File: config.mk
export PLATFORM = asap7
export DESIGN_NAME = snoop_ctrl_flat
export DESIGN_NICKNAME = d
export VERILOG_FILES = /design/src/rtl/snoop_ctrl_pkg.sv /design/src/rtl/snoop_ctrl_if.sv /design/src/rtl/snoop_ctrl.sv /design/src/flat_wrapper.sv
export SDC_FILE = /design/constraint.sdc
export NUM_CORES = 1
export LEC_CHECK = 0
export BUFFER_PORTS_ARGS = -buffer_cell BUFx2_ASAP7_75t_R
export CORE_MARGIN = 1
export CORE_UTILIZATION = 49
export CORNER = BC
export DETAILED_ROUTE_END_ITERATION = 10
export HOLD_SLACK_MARGIN = 5.0
export PLACE_DENSITY = 0.88
export SLEW_MARGIN = 10
export SYNTH_ARGS = -nofsm -noshare
export SYNTH_HDL_FRONTEND = slang
export SYNTH_SLANG_ARGS = --single-unit
export TNS_END_PERCENT = 100
File: constraint.sdc
# times in ps, capacitances in fF
create_clock -name clk -period 339 [get_ports clk]
set_input_delay 16.95 -clock clk [delete_from_list [all_inputs] [get_ports clk]]
set_output_delay 16.95 -clock clk [all_outputs]
set_load 0.5 [all_outputs]
File: src/rtl/snoop_ctrl_pkg.sv
// Shared types and helpers for the snoop controller.
// - state_e: FSM states of the snoop sequencer.
// - tag_word_t: widest possible tag-array word ({valid, tag}), used to pass
//   words of any configured width to the field-split helpers.
// - calc_tag_w / word_valid / word_tag: tag-word geometry and field split.
// CACHE_ADDR_WIDTH defaults to 32 unless the build defines it.

`ifndef CACHE_ADDR_WIDTH
`define CACHE_ADDR_WIDTH 32
`endif

package snoop_ctrl_pkg;

  localparam int unsigned AddrW    = `CACHE_ADDR_WIDTH;
  localparam int unsigned WordMaxW = AddrW + 1;

  typedef enum logic [2:0] {
    StIdle,
    StRd,
    StCmp,
    StInv,
    StDone
  } state_e;

  typedef logic [WordMaxW-1:0] tag_word_t;

  function automatic int unsigned calc_tag_w(int unsigned idx_w, int unsigned ofs_w);
    return AddrW - idx_w - ofs_w;
  endfunction

  // Valid bit sits directly above the tag field.
  function automatic logic word_valid(tag_word_t word, int unsigned tag_w);
    tag_word_t shifted;
    shifted = word >> tag_w;
    return shifted[0];
  endfunction

  function automatic tag_word_t word_tag(tag_word_t word, int unsigned tag_w);
    tag_word_t mask;
    mask = '1;
    return word & (mask >> (WordMaxW - tag_w));
  endfunction

endpackage

File: src/rtl/snoop_ctrl_if.sv
// Bus bundle for snoop_ctrl: SCU snoop channel, core tag-port request,
// shared tag-array port and the invalidation statistic.
// - slave:  view of the snoop controller.
// - master: view of the surrounding system (SCU, core, tag RAM).

interface snoop_ctrl_if #(
  parameter int unsigned IDX_W = 6,
  parameter int unsigned OFS_W = 4
);
  import snoop_ctrl_pkg::*;

  localparam int unsigned TAG_W = calc_tag_w(IDX_W, OFS_W);

  // SCU snoop channel
  logic [AddrW-1:0] snp_addr;
  logic             snp_valid;
  logic             snp_ready;

  // Core side of the tag port
  logic             core_req;
  logic             core_gnt;
  logic             core_tag_cs;
  logic             core_tag_we;
  logic [IDX_W-1:0] core_tag_idx;
  logic [TAG_W:0]   core_tag_wdata;

  // Shared tag-array port
  logic             tag_cs;
  logic             tag_we;
  logic [IDX_W-1:0] tag_idx;
  logic [TAG_W:0]   tag_wdata;
  logic [TAG_W:0]   tag_rdata;

  logic [31:0]      snp_hit_cnt;

  modport slave (
    input  snp_addr, snp_valid, core_req, core_tag_cs, core_tag_we, core_tag_idx,
           core_tag_wdata, tag_rdata,
    output snp_ready, core_gnt, tag_cs, tag_we, tag_idx, tag_wdata, snp_hit_cnt
  );

  modport master (
    output snp_addr, snp_valid, core_req, core_tag_cs, core_tag_we, core_tag_idx,
           core_tag_wdata, tag_rdata,
    input  snp_ready, core_gnt, tag_cs, tag_we, tag_idx, tag_wdata, snp_hit_cnt
  );

endinterface

File: src/rtl/snoop_ctrl.sv
// Snoop controller: arbitrates the single tag-array port between the core and
// SCU snoops, looks up the snooped line and invalidates it on a hit.
// Ports:
//   clk  - clock, all state on the rising edge
//   rstn - asynchronous active-low reset
//   bus  - snoop_ctrl_if.slave (snoop channel, core request, tag port, stats)
// Sequence per snoop: IDLE (take) -> RD -> CMP -> [INV] -> DONE -> IDLE.
// The core only loses IDLE to a pending snoop after STARVE_MAX lost cycles.
// Build option: SNOOP_STAT_EN adds a 32-bit invalidation counter; without it
// snp_hit_cnt is tied to zero.

module snoop_ctrl
  import snoop_ctrl_pkg::*;
#(
  parameter int unsigned IDX_W      = 6,
  parameter int unsigned OFS_W      = 4,
  parameter int unsigned STARVE_MAX = 4
) (
  input logic         clk,
  input logic         rstn,
  snoop_ctrl_if.slave bus
);

  localparam int unsigned TAG_W  = calc_tag_w(IDX_W, OFS_W);
  localparam int unsigned LineW  = IDX_W + TAG_W;
  localparam int unsigned CntW   = (STARVE_MAX > 0) ? $clog2(STARVE_MAX + 1) : 1;
  localparam int unsigned PadW   = WordMaxW - (TAG_W + 1);
  localparam logic [CntW-1:0] StarveMax = CntW'(STARVE_MAX);

  state_e           state_q, state_d;
  logic [LineW-1:0] line_q, line_d;     // snooped address without the byte offset
  logic [CntW-1:0]  starve_q, starve_d;
  logic             snp_take;
  logic             hit;

  logic [IDX_W-1:0] lat_idx;
  logic [TAG_W-1:0] lat_tag;
  tag_word_t        rd_word;
  logic             unused_ofs;

  assign lat_idx    = line_q[IDX_W-1:0];
  assign lat_tag    = line_q[LineW-1:IDX_W];
  assign unused_ofs = ^bus.snp_addr[OFS_W-1:0];

  assign rd_word = {{PadW{1'b0}}, bus.tag_rdata};
  assign hit     = word_valid(rd_word, TAG_W) &&
                   (word_tag(rd_word, TAG_W) == {{(WordMaxW - TAG_W){1'b0}}, lat_tag});

  always_comb begin
    state_d  = state_q;
    line_d   = line_q;
    starve_d = starve_q;
    snp_take = 1'b0;
    unique case (state_q)
      StIdle: begin
        snp_take = bus.snp_valid && (!bus.core_req || starve_q == StarveMax);
        if (snp_take) begin
          state_d  = StRd;
          line_d   = bus.snp_addr[AddrW-1:OFS_W];
          starve_d = '0;
        end else if (bus.snp_valid && bus.core_req) begin
          // Not taken with both requesting implies starve_q < StarveMax.
          starve_d = starve_q + 1'b1;
        end
      end
      StRd:    state_d = StCmp;
      StCmp:   state_d = hit ? StInv : StDone;
      StInv:   state_d = StDone;
      StDone:  state_d = StIdle;
      default: state_d = StIdle;
    endcase
  end

  always_ff @(posedge clk or negedge rstn) begin
    if (!rstn) begin
      state_q  <= StIdle;
      line_q   <= '0;
      starve_q <= '0;
    end else begin
      state_q  <= state_d;
      line_q   <= line_d;
      starve_q <= starve_d;
    end
  end

  // Outputs decode the state flop; rstn gating keeps them at reset values while
  // reset is held even if the core is requesting.
  always_comb begin
    bus.core_gnt  = 1'b0;
    bus.tag_cs    = 1'b0;
    bus.tag_we    = 1'b0;
    bus.tag_idx   = '0;
    bus.tag_wdata = '0;
    bus.snp_ready = 1'b0;
    if (rstn) begin
      unique case (state_q)
        StIdle: begin
          if (bus.core_req && !snp_take) begin
            bus.core_gnt  = 1'b1;
            bus.tag_cs    = bus.core_tag_cs;
            bus.tag_we    = bus.core_tag_we;
            bus.tag_idx   = bus.core_tag_idx;
            bus.tag_wdata = bus.core_tag_wdata;
          end
        end
        StRd: begin
          bus.tag_cs  = 1'b1;
          bus.tag_idx = lat_idx;
        end
        StInv: begin
          bus.tag_cs  = 1'b1;
          bus.tag_we  = 1'b1;
          bus.tag_idx = lat_idx;
        end
        StDone:  bus.snp_ready = 1'b1;
        default: ;
      endcase
    end
  end

`ifdef SNOOP_STAT_EN
  logic [31:0] hit_cnt_q, hit_cnt_d;

  always_comb begin
    hit_cnt_d = hit_cnt_q;
    if (state_q == StInv) hit_cnt_d = hit_cnt_q + 32'd1;
  end

  always_ff @(posedge clk or negedge rstn) begin
    if (!rstn) hit_cnt_q <= '0;
    else       hit_cnt_q <= hit_cnt_d;
  end

  assign bus.snp_hit_cnt = hit_cnt_q;
`else
  assign bus.snp_hit_cnt = 32'd0;
`endif

endmodule
File: src/flat_wrapper.sv
// flat-port wrapper written by rule: the top's interface ports become plain ports
module snoop_ctrl_flat import snoop_ctrl_pkg::*;
#(
  parameter int unsigned IDX_W      = 6,
  parameter int unsigned OFS_W      = 4,
  parameter int unsigned STARVE_MAX = 4
)
  (clk, rstn, bus_snp_addr, bus_snp_valid, bus_core_req, bus_core_tag_cs, bus_core_tag_we, bus_core_tag_idx, bus_core_tag_wdata, bus_tag_rdata, bus_snp_ready, bus_core_gnt, bus_tag_cs, bus_tag_we, bus_tag_idx, bus_tag_wdata, bus_snp_hit_cnt);
  snoop_ctrl_if #(.IDX_W(IDX_W), .OFS_W(OFS_W)) bus_i ();
  input logic clk;
  input logic rstn;
  input wire logic [$bits(bus_i.snp_addr)-1:0] bus_snp_addr;
  input wire logic [$bits(bus_i.snp_valid)-1:0] bus_snp_valid;
  input wire logic [$bits(bus_i.core_req)-1:0] bus_core_req;
  input wire logic [$bits(bus_i.core_tag_cs)-1:0] bus_core_tag_cs;
  input wire logic [$bits(bus_i.core_tag_we)-1:0] bus_core_tag_we;
  input wire logic [$bits(bus_i.core_tag_idx)-1:0] bus_core_tag_idx;
  input wire logic [$bits(bus_i.core_tag_wdata)-1:0] bus_core_tag_wdata;
  input wire logic [$bits(bus_i.tag_rdata)-1:0] bus_tag_rdata;
  output wire logic [$bits(bus_i.snp_ready)-1:0] bus_snp_ready;
  output wire logic [$bits(bus_i.core_gnt)-1:0] bus_core_gnt;
  output wire logic [$bits(bus_i.tag_cs)-1:0] bus_tag_cs;
  output wire logic [$bits(bus_i.tag_we)-1:0] bus_tag_we;
  output wire logic [$bits(bus_i.tag_idx)-1:0] bus_tag_idx;
  output wire logic [$bits(bus_i.tag_wdata)-1:0] bus_tag_wdata;
  output wire logic [$bits(bus_i.snp_hit_cnt)-1:0] bus_snp_hit_cnt;
  assign bus_i.snp_addr = bus_snp_addr;
  assign bus_i.snp_valid = bus_snp_valid;
  assign bus_i.core_req = bus_core_req;
  assign bus_i.core_tag_cs = bus_core_tag_cs;
  assign bus_i.core_tag_we = bus_core_tag_we;
  assign bus_i.core_tag_idx = bus_core_tag_idx;
  assign bus_i.core_tag_wdata = bus_core_tag_wdata;
  assign bus_i.tag_rdata = bus_tag_rdata;
  assign bus_snp_ready = bus_i.snp_ready;
  assign bus_core_gnt = bus_i.core_gnt;
  assign bus_tag_cs = bus_i.tag_cs;
  assign bus_tag_we = bus_i.tag_we;
  assign bus_tag_idx = bus_i.tag_idx;
  assign bus_tag_wdata = bus_i.tag_wdata;
  assign bus_snp_hit_cnt = bus_i.snp_hit_cnt;
  snoop_ctrl #(.IDX_W(IDX_W), .OFS_W(OFS_W), .STARVE_MAX(STARVE_MAX)) u_core (.clk(clk), .rstn(rstn), .bus(bus_i));
endmodule
=== Word level (Yosys, flattened, before mapping) ===
Cells that the tools add are included.

* Add/sub/neg operators: 1
* Eq/ne operators: 7
* Muxes and demuxes: 23
* Reduce and logical (&&, ||, !) cells: 12

{| class="wikitable"
|+ Operator list
! kind !! number
|-
| two-way mux 23 bit || 3
|-
| equality test 22 bit || 1
|-
| two-way mux 3 bit || 4
|-
| two-way mux 6 bit || 2
|-
| case mux 3 bit (4 select lines) || 1
|-
| case mux 6 bit (2 select lines) || 1
|-
| two-way mux 1 bit || 10
|-
| equality test 3 x 2 -> 1 bit, second input constant || 2
|-
| equality test 3 bit, second input constant || 2
|-
| logical AND 1 bit || 4
|-
| case mux 1 bit (2 select lines) || 2
|-
| AND reduction 2 bit || 2
|-
| adder 3 x 1 -> 3 bit, second input constant || 1
|-
| equality test 3 x 1 -> 1 bit, second input constant || 1
|-
| zero test 3 bit || 1
|-
| zero test 1 bit || 2
|-
| != test 2 x 1 -> 1 bit, second input constant || 1
|-
| nonzero test 2 bit || 1
|-
| OR reduction 2 bit || 1
|-
| logical OR 1 bit || 1
|}

* Register bits: 34
* Bits of input ports: 90
* Logic and storage cells: 46

=== Depth between registers and ports, before layout ===
Gate-level depths: netlist of run 1.

* Depth in word-level cells: 9
* Mapped depth: 6
* Mapped depth without buffers: 5

=== Worst setup path after synthesis of run 1 ===
No wires, ideal clock.

* Path kind: reg-to-output
* From: reg u_core.starve_q[0]
* To: out bus_tag_idx[0]
* Data arrival time: 164.1 ps
* Required time: 322.0 ps
* Setup slack: 158.0 ps
* Stages on the path, launching flop included: 7
* Path buffers: 1
* Cell sequence: DFFASRHQNx1 NAND2x1 OAI21x1 NAND2x1 AND4x2 BUFx6f AO22x2

* Longest elaborated chain between the ends: 9

{| class="wikitable"
|+ RTL lines
! what !! RTL line !! source
|-
| start, declared || snoop_ctrl.sv:32 || <nowiki>logic [CntW-1:0] starve_q, starve_d;</nowiki>
|-
| start signal, assigned || snoop_ctrl.sv:82 || <nowiki>starve_q <= starve_d;</nowiki>
|-
| equality test 3 bit || snoop_ctrl.sv:56 || <nowiki>snp_take = bus.snp_valid && (!bus.core_req || starve_q == StarveMax);</nowiki>
|-
| logical OR 1 bit || snoop_ctrl.sv:56 ||
|-
| logical AND 1 bit || snoop_ctrl.sv:56 ||
|-
| two-way mux 1 bit || snoop_ctrl.sv:54 || <nowiki>unique case (state_q)</nowiki>
|-
| zero test 1 bit || snoop_ctrl.sv:98 || <nowiki>if (bus.core_req && !snp_take) begin</nowiki>
|-
| logical AND 1 bit || snoop_ctrl.sv:98 ||
|-
| two-way mux 6 bit || snoop_ctrl.sv:98 ||
|-
| case mux 6 bit (2 select lines) || snoop_ctrl.sv:96 || <nowiki>unique case (state_q)</nowiki>
|-
| two-way mux 6 bit || snoop_ctrl.sv:95 || <nowiki>if (rstn) begin</nowiki>
|-
| end, declared || flat_wrapper.sv:24 || <nowiki>output wire logic [$bits(bus_i.tag_idx)-1:0] bus_tag_idx;</nowiki>
|}

Every way passes these cells.

=== Worst setup path after layout of run 1 ===
* From: reg u_core.starve_q[0]
* To: out bus_tag_we

* Longest elaborated chain between the ends: 9

{| class="wikitable"
|+ RTL lines
! what !! RTL line !! source
|-
| equality test 3 bit || snoop_ctrl.sv:56 ||
|-
| logical OR 1 bit || snoop_ctrl.sv:56 ||
|-
| logical AND 1 bit || snoop_ctrl.sv:56 ||
|-
| two-way mux 1 bit || snoop_ctrl.sv:54 ||
|-
| zero test 1 bit || snoop_ctrl.sv:98 ||
|-
| logical AND 1 bit || snoop_ctrl.sv:98 ||
|-
| two-way mux 1 bit || snoop_ctrl.sv:98 ||
|-
| case mux 1 bit (2 select lines) || snoop_ctrl.sv:96 ||
|-
| two-way mux 1 bit || snoop_ctrl.sv:95 ||
|-
| end, declared || flat_wrapper.sv:23 || <nowiki>output wire logic [$bits(bus_i.tag_we)-1:0] bus_tag_we;</nowiki>
|}

Every way passes these cells.

==> out/results.tsv, run 1 <==
metric	value	unit
crit_path_cell_trace	NAND2x1 -> OAI21x1 -> NAND2x1 -> AND4x2 -> AO32x1 -> BUFx2	
fill_cells	304	
grt_max_degree	53	
cts_hold_buf	51	
synthXorXnorAreaFrac	10.7	%
synth_top_cell_by_area	DFFASRHQNx1	
synth_top_area_share	40.5	%
hold_depth	3	
irDropWorstVdd	4.14	mV
slew_viol_final	0	
synthArstFlopShare	100	%
crit_type	flop to primary output	
cts_setup_buffers	0	
ys_top_cells_by_area	DFFASRHQNx1 (41%), XOR2x2 (9.1%), AND2x2 (8.8%), BUFx2 (8.3%), OA21x2 (7.4%)	
fin_setup_tns	0	ps
min_delay_worst_endpoint	u_core.starve_q[0]	
htreeDepth	2	
cpPeakStageDelay	57	ps
synth_commonest_cells	BUFx2 (36), DFFASRHQNx1 (34), AND2x2 (32)	
nets	519	
ys.warnings.count	1	
place_ws	114	ps
r2r-start	u_core.starve_q[0]	
vias	2637	
cellPowerDensity	16900	nW/um^2
rows	29	
post-route-period-util	77.7	%
cp_top_family	simple AND/OR/NAND/NOR gates	
synth_seq_area_share	40.5	%
cts_root_buf	BUFx2	
antennaDiodeCount	0	
fin_crit	264	ps
synth_comb_area_leader	simple AND/OR/NAND/NOR gates	
gp_congestion	0.516	
skew	3.36	ps
synth.avg_cell_area	0.139	um^2
crit_top_cell	NAND2x1	
synth_seq_cells	34	
yosysUniqueCellTypes	28	
worst-path-buf-inv	1	
post_drt_via_cell_ratio	5.40	
crit_path_start_kind	flop	
grt_pass1_vias	2702	
cts.clk_slew.worst_paths	23	ps
critPathRequiredTime	322	ps
crit_arrival	247	ps
die_area	101	um^2
yosysMostFrequentCell	BUFx2	
grt.total_usage	9.54	%
drc	0	
total_power	787	uW
status	complete, no violations	
ctsResizeCount	0	
p_leak	0.0253	uW
hold_path.class	primary input to flop	
tightest_slew	194	ps
clock_latency	38	ps
rsz0062_at_grt	false	
maxCapViolCount	0	
setup_viol	0	
finalWirelength	769	um
portBuffers	118	
reg2regPathDepth	5	
area_growth	46.1	%
drive_gt1_share	61.2	%
io_pins	155	
initial_core_util	50.8	%
core-area	62.6	um^2
fmax	3790	MHz
rrSetupSlack	102	ps
hold_violations	0	
synth_simple_gate_area_share	22.6	%
cts.path.max_buffers	2	
cts_tree	done	
end_kind	primary output	
r2r-end	u_core.line_q[10]	
wl_per_cell	1.58	um
cts-buffers-inserted	5	
synth_compound_area_share	14.5	%
die_w	10.1	um
grt_pass1_wl	1.23	mm
postRouteAntennaNets	0	
numClockSinks	34	
fp.dieH	10.1	um
drt_iter0_markers	59	
crit_slowest_cell	DFFASRHQNx1	
fin_ws	75.4	ps
cp_max_fo	32	
synth_cells	228	
grt_remaining_overflow	0	
dr.pass1.iters	3	
synth-main-ff-cell	DFFASRHQNx1	
dp.final_hpwl	595	um
synth_adder_area_share	0	%
relSlewSlack	39.3	%
min_from	bus_snp_valid	
syn-cell-area	31.8	um^2
-- through the flow --
step | hold WS [ps] | utilization, % | area [um^2] | cells
final | 8.29 | 74.2 | 46.5 | 488
after floorplan | 0.0465 | - | 34.6 | 292
after detailed placement | 31.5 | 66.8 | 41.8 | 429
after CTS | 7.49 | 74.2 | 46.5 | 488
after global placement | 30.9 | 66.8 | 41.8 | 429
after global routing | 7.70 | 74.2 | 46.5 | 488
-- registers in the layout, summed over array words and instances, names as in the netlist --
signal and count:
u_core.line_q 28, u_core.starve_q 3, u_core.state_q 3
-- worst max-delay path by stage --
stage                                  start                end  cells after the start  slack (ps)
after floorplan           u_core.starve_q[0]     bus_tag_idx[0]                      6         158
after global placement    u_core.starve_q[0]  u_core.line_q[10]                      5         117
after detailed placement  u_core.starve_q[0]  u_core.line_q[10]                      5         114
after CTS                 u_core.starve_q[0]         bus_tag_we                      6          74
after global routing      u_core.starve_q[0]         bus_tag_we                      6          64
final                     u_core.starve_q[0]         bus_tag_we                      6          75
-- cell families (layout without fill, tap and decap cells) --
family,Yosys count,after routing
buf+inv,51,189
compound gates,43,43
simple gates,77,77
flops,34,34
xor+xnor,21,21
other cells,2,66
-- layout make-up --
class / instances / area (um^2) / area share (%)
clock buffer: 7 / 0.831 / 1.79
multi-input combinational: 141 / 15.2 / 32.7
tap: 58 / 1.69 / 3.64
inverter: 11 / 0.481 / 1.04
timing repair buffer: 170 / 12.4 / 26.7
sequential: 34 / 12.9 / 27.7
clock inverter: 1 / 0.0729 / 0.157
tie: 66 / 2.89 / 6.21
-- tightest hold or removal path: stages --
cell and delay, ps:
BUFx2 16, AND4x1 14, AO21x1 13
-- cells in the final DEF, fill, tap and decap left out --
cell type	synthesis	layout
AND2x2	32	32
AND3x1	3	3
AND3x2	1	1
AND4x1	7	7
AND4x2	2	2
AND5x1	2	2
AO21x1	7	7
AO21x2	2	2
AO22x1	1	1
AO22x2	5	5
AO32x1	1	1
AOI21x1	1	1
BUFx12	0	2
BUFx2	36	174
BUFx3	1	1
DFFASRHQNx1	34	34
INVx1	11	11
INVx3	0	1
NAND2x1	26	26
NAND3x2	1	1
NOR2x1	2	2
OA211x2	1	1
OA21x2	23	23
OAI21x1	2	2
OR3x1	1	1
TIEHIx1	1	34
TIELOx1	1	32
XOR2x1	3	3
XOR2x2	18	18
-- metal layers --
metal / vias to the layer above / global-route usage, % / routed length, um / part of all wire, %
M3: 221 / 19.1 / 345 / 45
M7: - / 0 / 0 / 0
M6: 0 / 0 / 0 / 0
M1: 1044 / - / - / -
M2: 1319 / 18.2 / 242 / 31
M4: 53 / 4.53 / 124 / 16
M5: 0 / 5.02 / 57 / 7.4
-- power by group --
group          internal (uW)  switching [uW]  total, uW
Clock                   61.2            52.5        114
Sequential               257            63.5        321
Combinational            223             129        352
Total                    542             245        787
No activity file was read; power rests on OpenSTA's default activity.
==> inputs of run 2 (changes only) <==
- CORE_UTILIZATION: 49 -> 45
- PLACE_DENSITY: 0.88 -> 0.82
- clock period: 339 -> 260 ps (I/O delays scaled with it)
==> run 2 against run 1 <==
  * Count of clock-buffer cells in the layout down 2
  * Global-route usage shrank 0.52 points
  * Worst hold slack lost 0.96 ps
  * Register-to-register slack got worse by 40 ps
  * Via count grew 3.9%
  * Wire length increased by 4.7%
  * Final cell count up 1.2%
  * Clock power decreased by 5%
  * Combinational power rose by 31%
  * Flip-flop and latch count stayed put
  * Critical path type unchanged
  * Critical endpoint is now bus_tag_idx[0]
  * Largest power group unchanged
  * Highest routed layer unchanged
==> out/results.tsv, run 2 (synthesis results as in run 1) <==
metric	value	unit
hold_depth	5	
grt.total_usage	9.01	%
use_m2	18.3	%
cts.path.max_buffers	2	
layout_commonest_cell	BUFx2	
multi_input_area	15.3	um^2
cts_root_buf	BUFx2	
hold_violations	0	
register_area	12.9	um^2
min_delay_worst_endpoint	u_core.line_q[10]	
cts-buffers-inserted	5	
cp_max_fo	16	
grt_pass1_vias	2677	
post_drt_via_cell_ratio	5.54	
clock_latency	39	ps
gp_congestion	0.523	
relSlewSlack	74.4	%
maxCapViolCount	0	
dr.pass1.iters	2	
crit_type	flop to primary output	
rrSetupSlack	62	ps
p_comb_share	46.7	%
whs	7.33	ps
drt_iter0_markers	46	
drc	0	
seqPwrFrac	42.3	%
p_int	661	uW
die_area	108	um^2
reg2regPathDepth	5	
cts_tree	done	
wl_per_cell	1.63	um
irDropWorstVdd	4.81	mV
grt_pass1_wl	1.26	mm
cts.clk_slew.worst_paths	28	ps
grt-busiest-layer	M2	
end_kind	primary output	
area_growth	46.7	%
io_pins	155	
critPathRequiredTime	247	ps
grt_remaining_overflow	0	
top_register	u_core.line_q	
r2r-start	u_core.starve_q[0]	
hold_path.class	primary input to flop	
grt_use_m3	17.8	%
core-area	67.8	um^2
dp.final_hpwl	601	um
post-route-period-util	94.7	%
crit_path_start_kind	flop	
clkPwrFrac	11.0	%
postRouteAntennaNets	0	
slew_viol_final	0	
top_regs	u_core.line_q x28, u_core.starve_q x3, u_core.state_q x3	
drive_gt1_share	61.5	%
tightest_slew	82.0	ps
htreeDepth	2	
die_w	10.4	um
antennaDiodeCount	0	
crit_arrival	233	ps
r2r-end	u_core.line_q[9]	
cp-startpoint	u_core.starve_q[0]	
rows	30	
skew	3.76	ps
min_from	bus_snp_addr[14]	
switchingPower	327	uW
status	complete, no violations	
setup_viol	0	
grt_max_degree	38	
rsz0062_at_grt	false	
nets	523	
fin_setup_tns	0	ps
fin_crit	246	ps
netSwitchingFraction	33.1	%
cellPowerDensity	21200	nW/um^2
portBuffers	118	
layout_common_cells	BUFx2 (175), DFFASRHQNx1 (34), TIEHIx1 (34)	
numClockSinks	34	
fmax	4060	MHz
vias	2739	
fill_cells	336	
fp.dieH	10.4	um
grt.m4_usage	4.25	%
finalWirelength	805	um
largest_reg_flops	28	
initial_core_util	46.9	%
p_leak	0.0254	uW
run 2: cell types whose count changed in the layout (fill, tap and decap cells not counted):
cell    change
AND4x2      +1
BUFx12      -2
BUFx2       +1
BUFx3       +1
BUFx6f      +1
INVx4       +2
run 2: layout make-up:
class	count	area share [%]
Multi-Input combinational cell	142	32.8
Sequential cell	34	27.6
Timing Repair Buffer	173	27.3
Tie cell	66	6.19
Tap cell	60	3.75
Inverter	11	1.03
Clock buffer	5	0.781
Clock inverter	3	0.531
run 2: how the worst max path moves through the flow:
stage                  endpoint  slack (ps)  cells past startpoint
3_3_place_gp         bus_tag_we          45                      6
6_report         bus_tag_idx[0]          14                      6
5_1_grt          bus_tag_idx[0]           5                      6
2_1_floorplan    bus_tag_idx[0]          83                      6
3_5_place_dp         bus_tag_we          44                      6
4_1_cts        bus_tag_wdata[3]           7                      6
run 2: power by group through the flow:
| stage | combinational (uW) | clock, uW | sequential [uW] |
|---|---|---|---|
| global placement | 433 | 0 | 422 |
| floorplan | 380 | 0 | 415 |
| CTS | 459 | 109 | 418 |
| global route | 482 | 114 | 425 |
| finish | 462 | 108 | 419 |
| detailed placement | 439 | 0 | 424 |
run 2: worst max-delay path: stages (launching register included):
cell	delay (ps)
DFFASRHQNx1	58
NAND2x1	18
OAI21x1	16
NAND2x1	18
AND4x2	44
AO22x2	25
BUFx2	13
run 2: metal layers:
| layer | share of wire (%) | wire, um |
|---|---|---|
| M7 | 0 | 0 |
| M6 | 0 | 0 |
| M5 | 6.3 | 51 |
| M4 | 13 | 107 |
| M3 | 46 | 370 |
| M2 | 34 | 275 |
run 2: through the flow:
stage | cells | area, um^2 | total power, uW | util [%] | setup slack (ps)
finish | 494 | 46.6 | 989 | 68.8 | 13.7
global route | 494 | 46.6 | 1020 | 68.8 | 4.98
floorplan | 292 | 34.6 | 795 | - | 82.9
detailed placement | 433 | 42.1 | 863 | 62.1 | 44.1
CTS | 494 | 46.6 | 986 | 68.8 | 7.30
global placement | 433 | 42.1 | 855 | 62.1 | 45.4
run 2: timing repair:
item	4_1_cts	5_1_grt
cloned	1	0
endpoints found under the hold margin	63	0
endpoints found under the setup margin	6	4
setup buffers	0	0
gates resized for setup	0	1
hold buffers	52	0
pin swaps	1	0
==> inputs of run 3 (changes only) <==
- HOLD_SLACK_MARGIN: 5.0 -> not set
- SETUP_SLACK_MARGIN: not set -> 20.0
==> run 3 against run 2 <==
  * Clock power hardly changed
  * Worst setup slack better by 11 ps
  * Via count is 0.33% higher
  * Sequential share of layout area is 0.069 points lower
  * Final cell count is 0.20% higher
  * Worst hold slack worse by 3.7 ps
  * Flip-flop and latch count stayed put
  * Total power is 0.67% higher
  * Core utilization is 0.17 points higher
  * Count of clock-buffer cells in the layout stayed put
  * Die area stayed put
  * Largest cell class unchanged
  * Largest power group unchanged
==> out/results.tsv, run 3 (synthesis results as in run 1) <==
metric	value	unit
finalWirelength	817	um
fin_ws	24.3	ps
layout_common_cells	BUFx2 (174), DFFASRHQNx1 (34), TIEHIx1 (34)	
reg2regPathDepth	5	
crit_path_cell_trace	NAND2x1 -> OAI21x1 -> NAND2x1 -> AND4x2 -> AND2x2 -> BUFx2	
post_drt_via_cell_ratio	5.55	
skew	3.75	ps
wl_per_cell	1.65	um
top_regs	u_core.line_q x28, u_core.starve_q x3, u_core.state_q x3	
postRouteAntennaNets	0	
p_int	665	uW
layout_commonest_cell	BUFx2	
grt_pass1_wl	1.26	mm
cts.clk_slew.worst_paths	26	ps
crit_top_cell	NAND2x1	
grt.total_usage	9.06	%
antennaDiodeCount	0	
p_leak	0.0255	uW
fp.dieH	10.4	um
tightest_slew	83.0	ps
portBuffers	118	
crit_arrival	223	ps
nets	524	
drc	0	
crit_path_start_kind	flop	
dp.final_hpwl	601	um
cpPeakStageDelay	54	ps
initial_core_util	46.9	%
crit_slowest_cell	DFFASRHQNx1	
netSwitchingFraction	33.2	%
fin_setup_tns	0	ps
htreeDepth	2	
cellPowerDensity	21300	nW/um^2
numClockSinks	34	
drt_iter0_markers	45	
slew_viol_final	0	
largest_reg_flops	28	
end_kind	primary output	
relSlewSlack	74.1	%
grt_max_degree	38	
clock_latency	39	ps
cp_max_fo	16	
place_inst	433	
switchingPower	330	uW
final_cells	495	
grt_remaining_overflow	0	
total_power	995	uW
maxCapViolCount	0	
dr.pass1.iters	2	
seqPwrFrac	41.8	%
irDropWorstVdd	4.77	mV
rrSetupSlack	65	ps
hold_path.class	primary input to flop	
vias	2748	
status	complete, no violations	
rows	30	
hold_violations	0	
p_comb_share	47.3	%
cp-startpoint	u_core.starve_q[1]	
core-area	67.8	um^2
cts_root_buf	BUFx2	
critPathCapture	bus_tag_wdata[3]	
drive_gt1_share	61.4	%
area_growth	47.0	%
cts.path.max_buffers	2	
r2r-start	u_core.state_q[2]	
die_w	10.4	um
io_pins	155	
die_area	108	um^2
r2r-end	u_core.line_q[20]	
post-route-period-util	90.7	%
cts_tree	done	
setup_viol	0	
grt_pass1_vias	2681	
clkPwrFrac	10.9	%
cts-buffers-inserted	5	
fmax	4240	MHz
top_register	u_core.line_q	
gp_congestion	0.523	
place_ws	44.1	ps
rsz0062_at_grt	true	
fin_crit	236	ps
crit_type	flop to primary output	
critPathRequiredTime	247	ps
postLayoutCoreUtil	69.0	%
run 3: changes by cell type in the layout (fill, tap and decap cells not counted), sizes merged:
cell / before / now
AND4: 10 / 11
run 3: worst min-delay path by stage:
stage,startpoint,end,slack [ps],depth (start not counted)
after floorplan,rstn,u_core.line_q[0],-4,0
final,bus_snp_valid,u_core.starve_q[0],4,3
after global routing,bus_snp_valid,u_core.starve_q[0],3,3
after detailed placement,bus_snp_addr[14],u_core.line_q[10],27,3
after global placement,bus_snp_addr[14],u_core.line_q[10],27,3
after CTS,bus_snp_valid,u_core.starve_q[0],3,3
run 3: timing repair:
action                                  4_1_cts  5_1_grt
endpoints found under the hold margin        62        0
pin swaps                                     1        1
endpoints found under the setup margin       32       16
hold buffers                                 51        0
setup buffers                                 1        0
gates resized for setup                       1        0
cloned                                        1        1
run 3: stage by stage:
| step | instance area (um^2) | hold slack (ps) |
|---|---|---|
| finish | 46.8 | 3.60 |
| global route | 46.8 | 3.00 |
| CTS | 46.7 | 2.82 |
| detailed placement | 42.1 | 27.3 |
| global placement | 42.1 | 26.9 |
| floorplan | 34.6 | -3.90 |
run 3: power by group through the flow:
stage,sequential [uW],clock (uW),combinational [uW]
CTS,415,109,466
global placement,422,0,433
floorplan,415,0,380
detailed placement,424,0,439
global route,422,114,491
finish,416,109,471
run 3: worst max-delay path, delay by kind of cell (launching register included):
family                 cells  cell delay [ps]
AOI/OAI and AO/OA          1               16
buffers and inverters      1               12
DFF                        1               54
and+or+nand+nor            4              101
run 3: layout make-up:
cell class                      instances  area (um^2)
Fill cell                             331         21.0
Multi-Input combinational cell        143         15.4
Sequential cell                        34         12.9
Timing Repair Buffer                  173         12.7
Tie cell                               66         2.89
Tap cell                               60         1.75
Inverter                               11        0.481
Clock buffer                            5        0.365
Clock inverter                          3        0.248
run 3: metal layers:
| layer | share of wire, % | track usage [%] | vias up | wire length (um) |
|---|---|---|---|---|
| M7 | 0 | 0 | - | 0 |
| M6 | 0 | 0 | 0 | 0 |
| M5 | 6.5 | 4.19 | 0 | 53 |
| M4 | 13 | 4.25 | 54 | 106 |
| M3 | 47 | 17.8 | 215 | 384 |
| M2 | 33 | 18.3 | 1419 | 272 |
| M1 | - | - | 1060 | - |
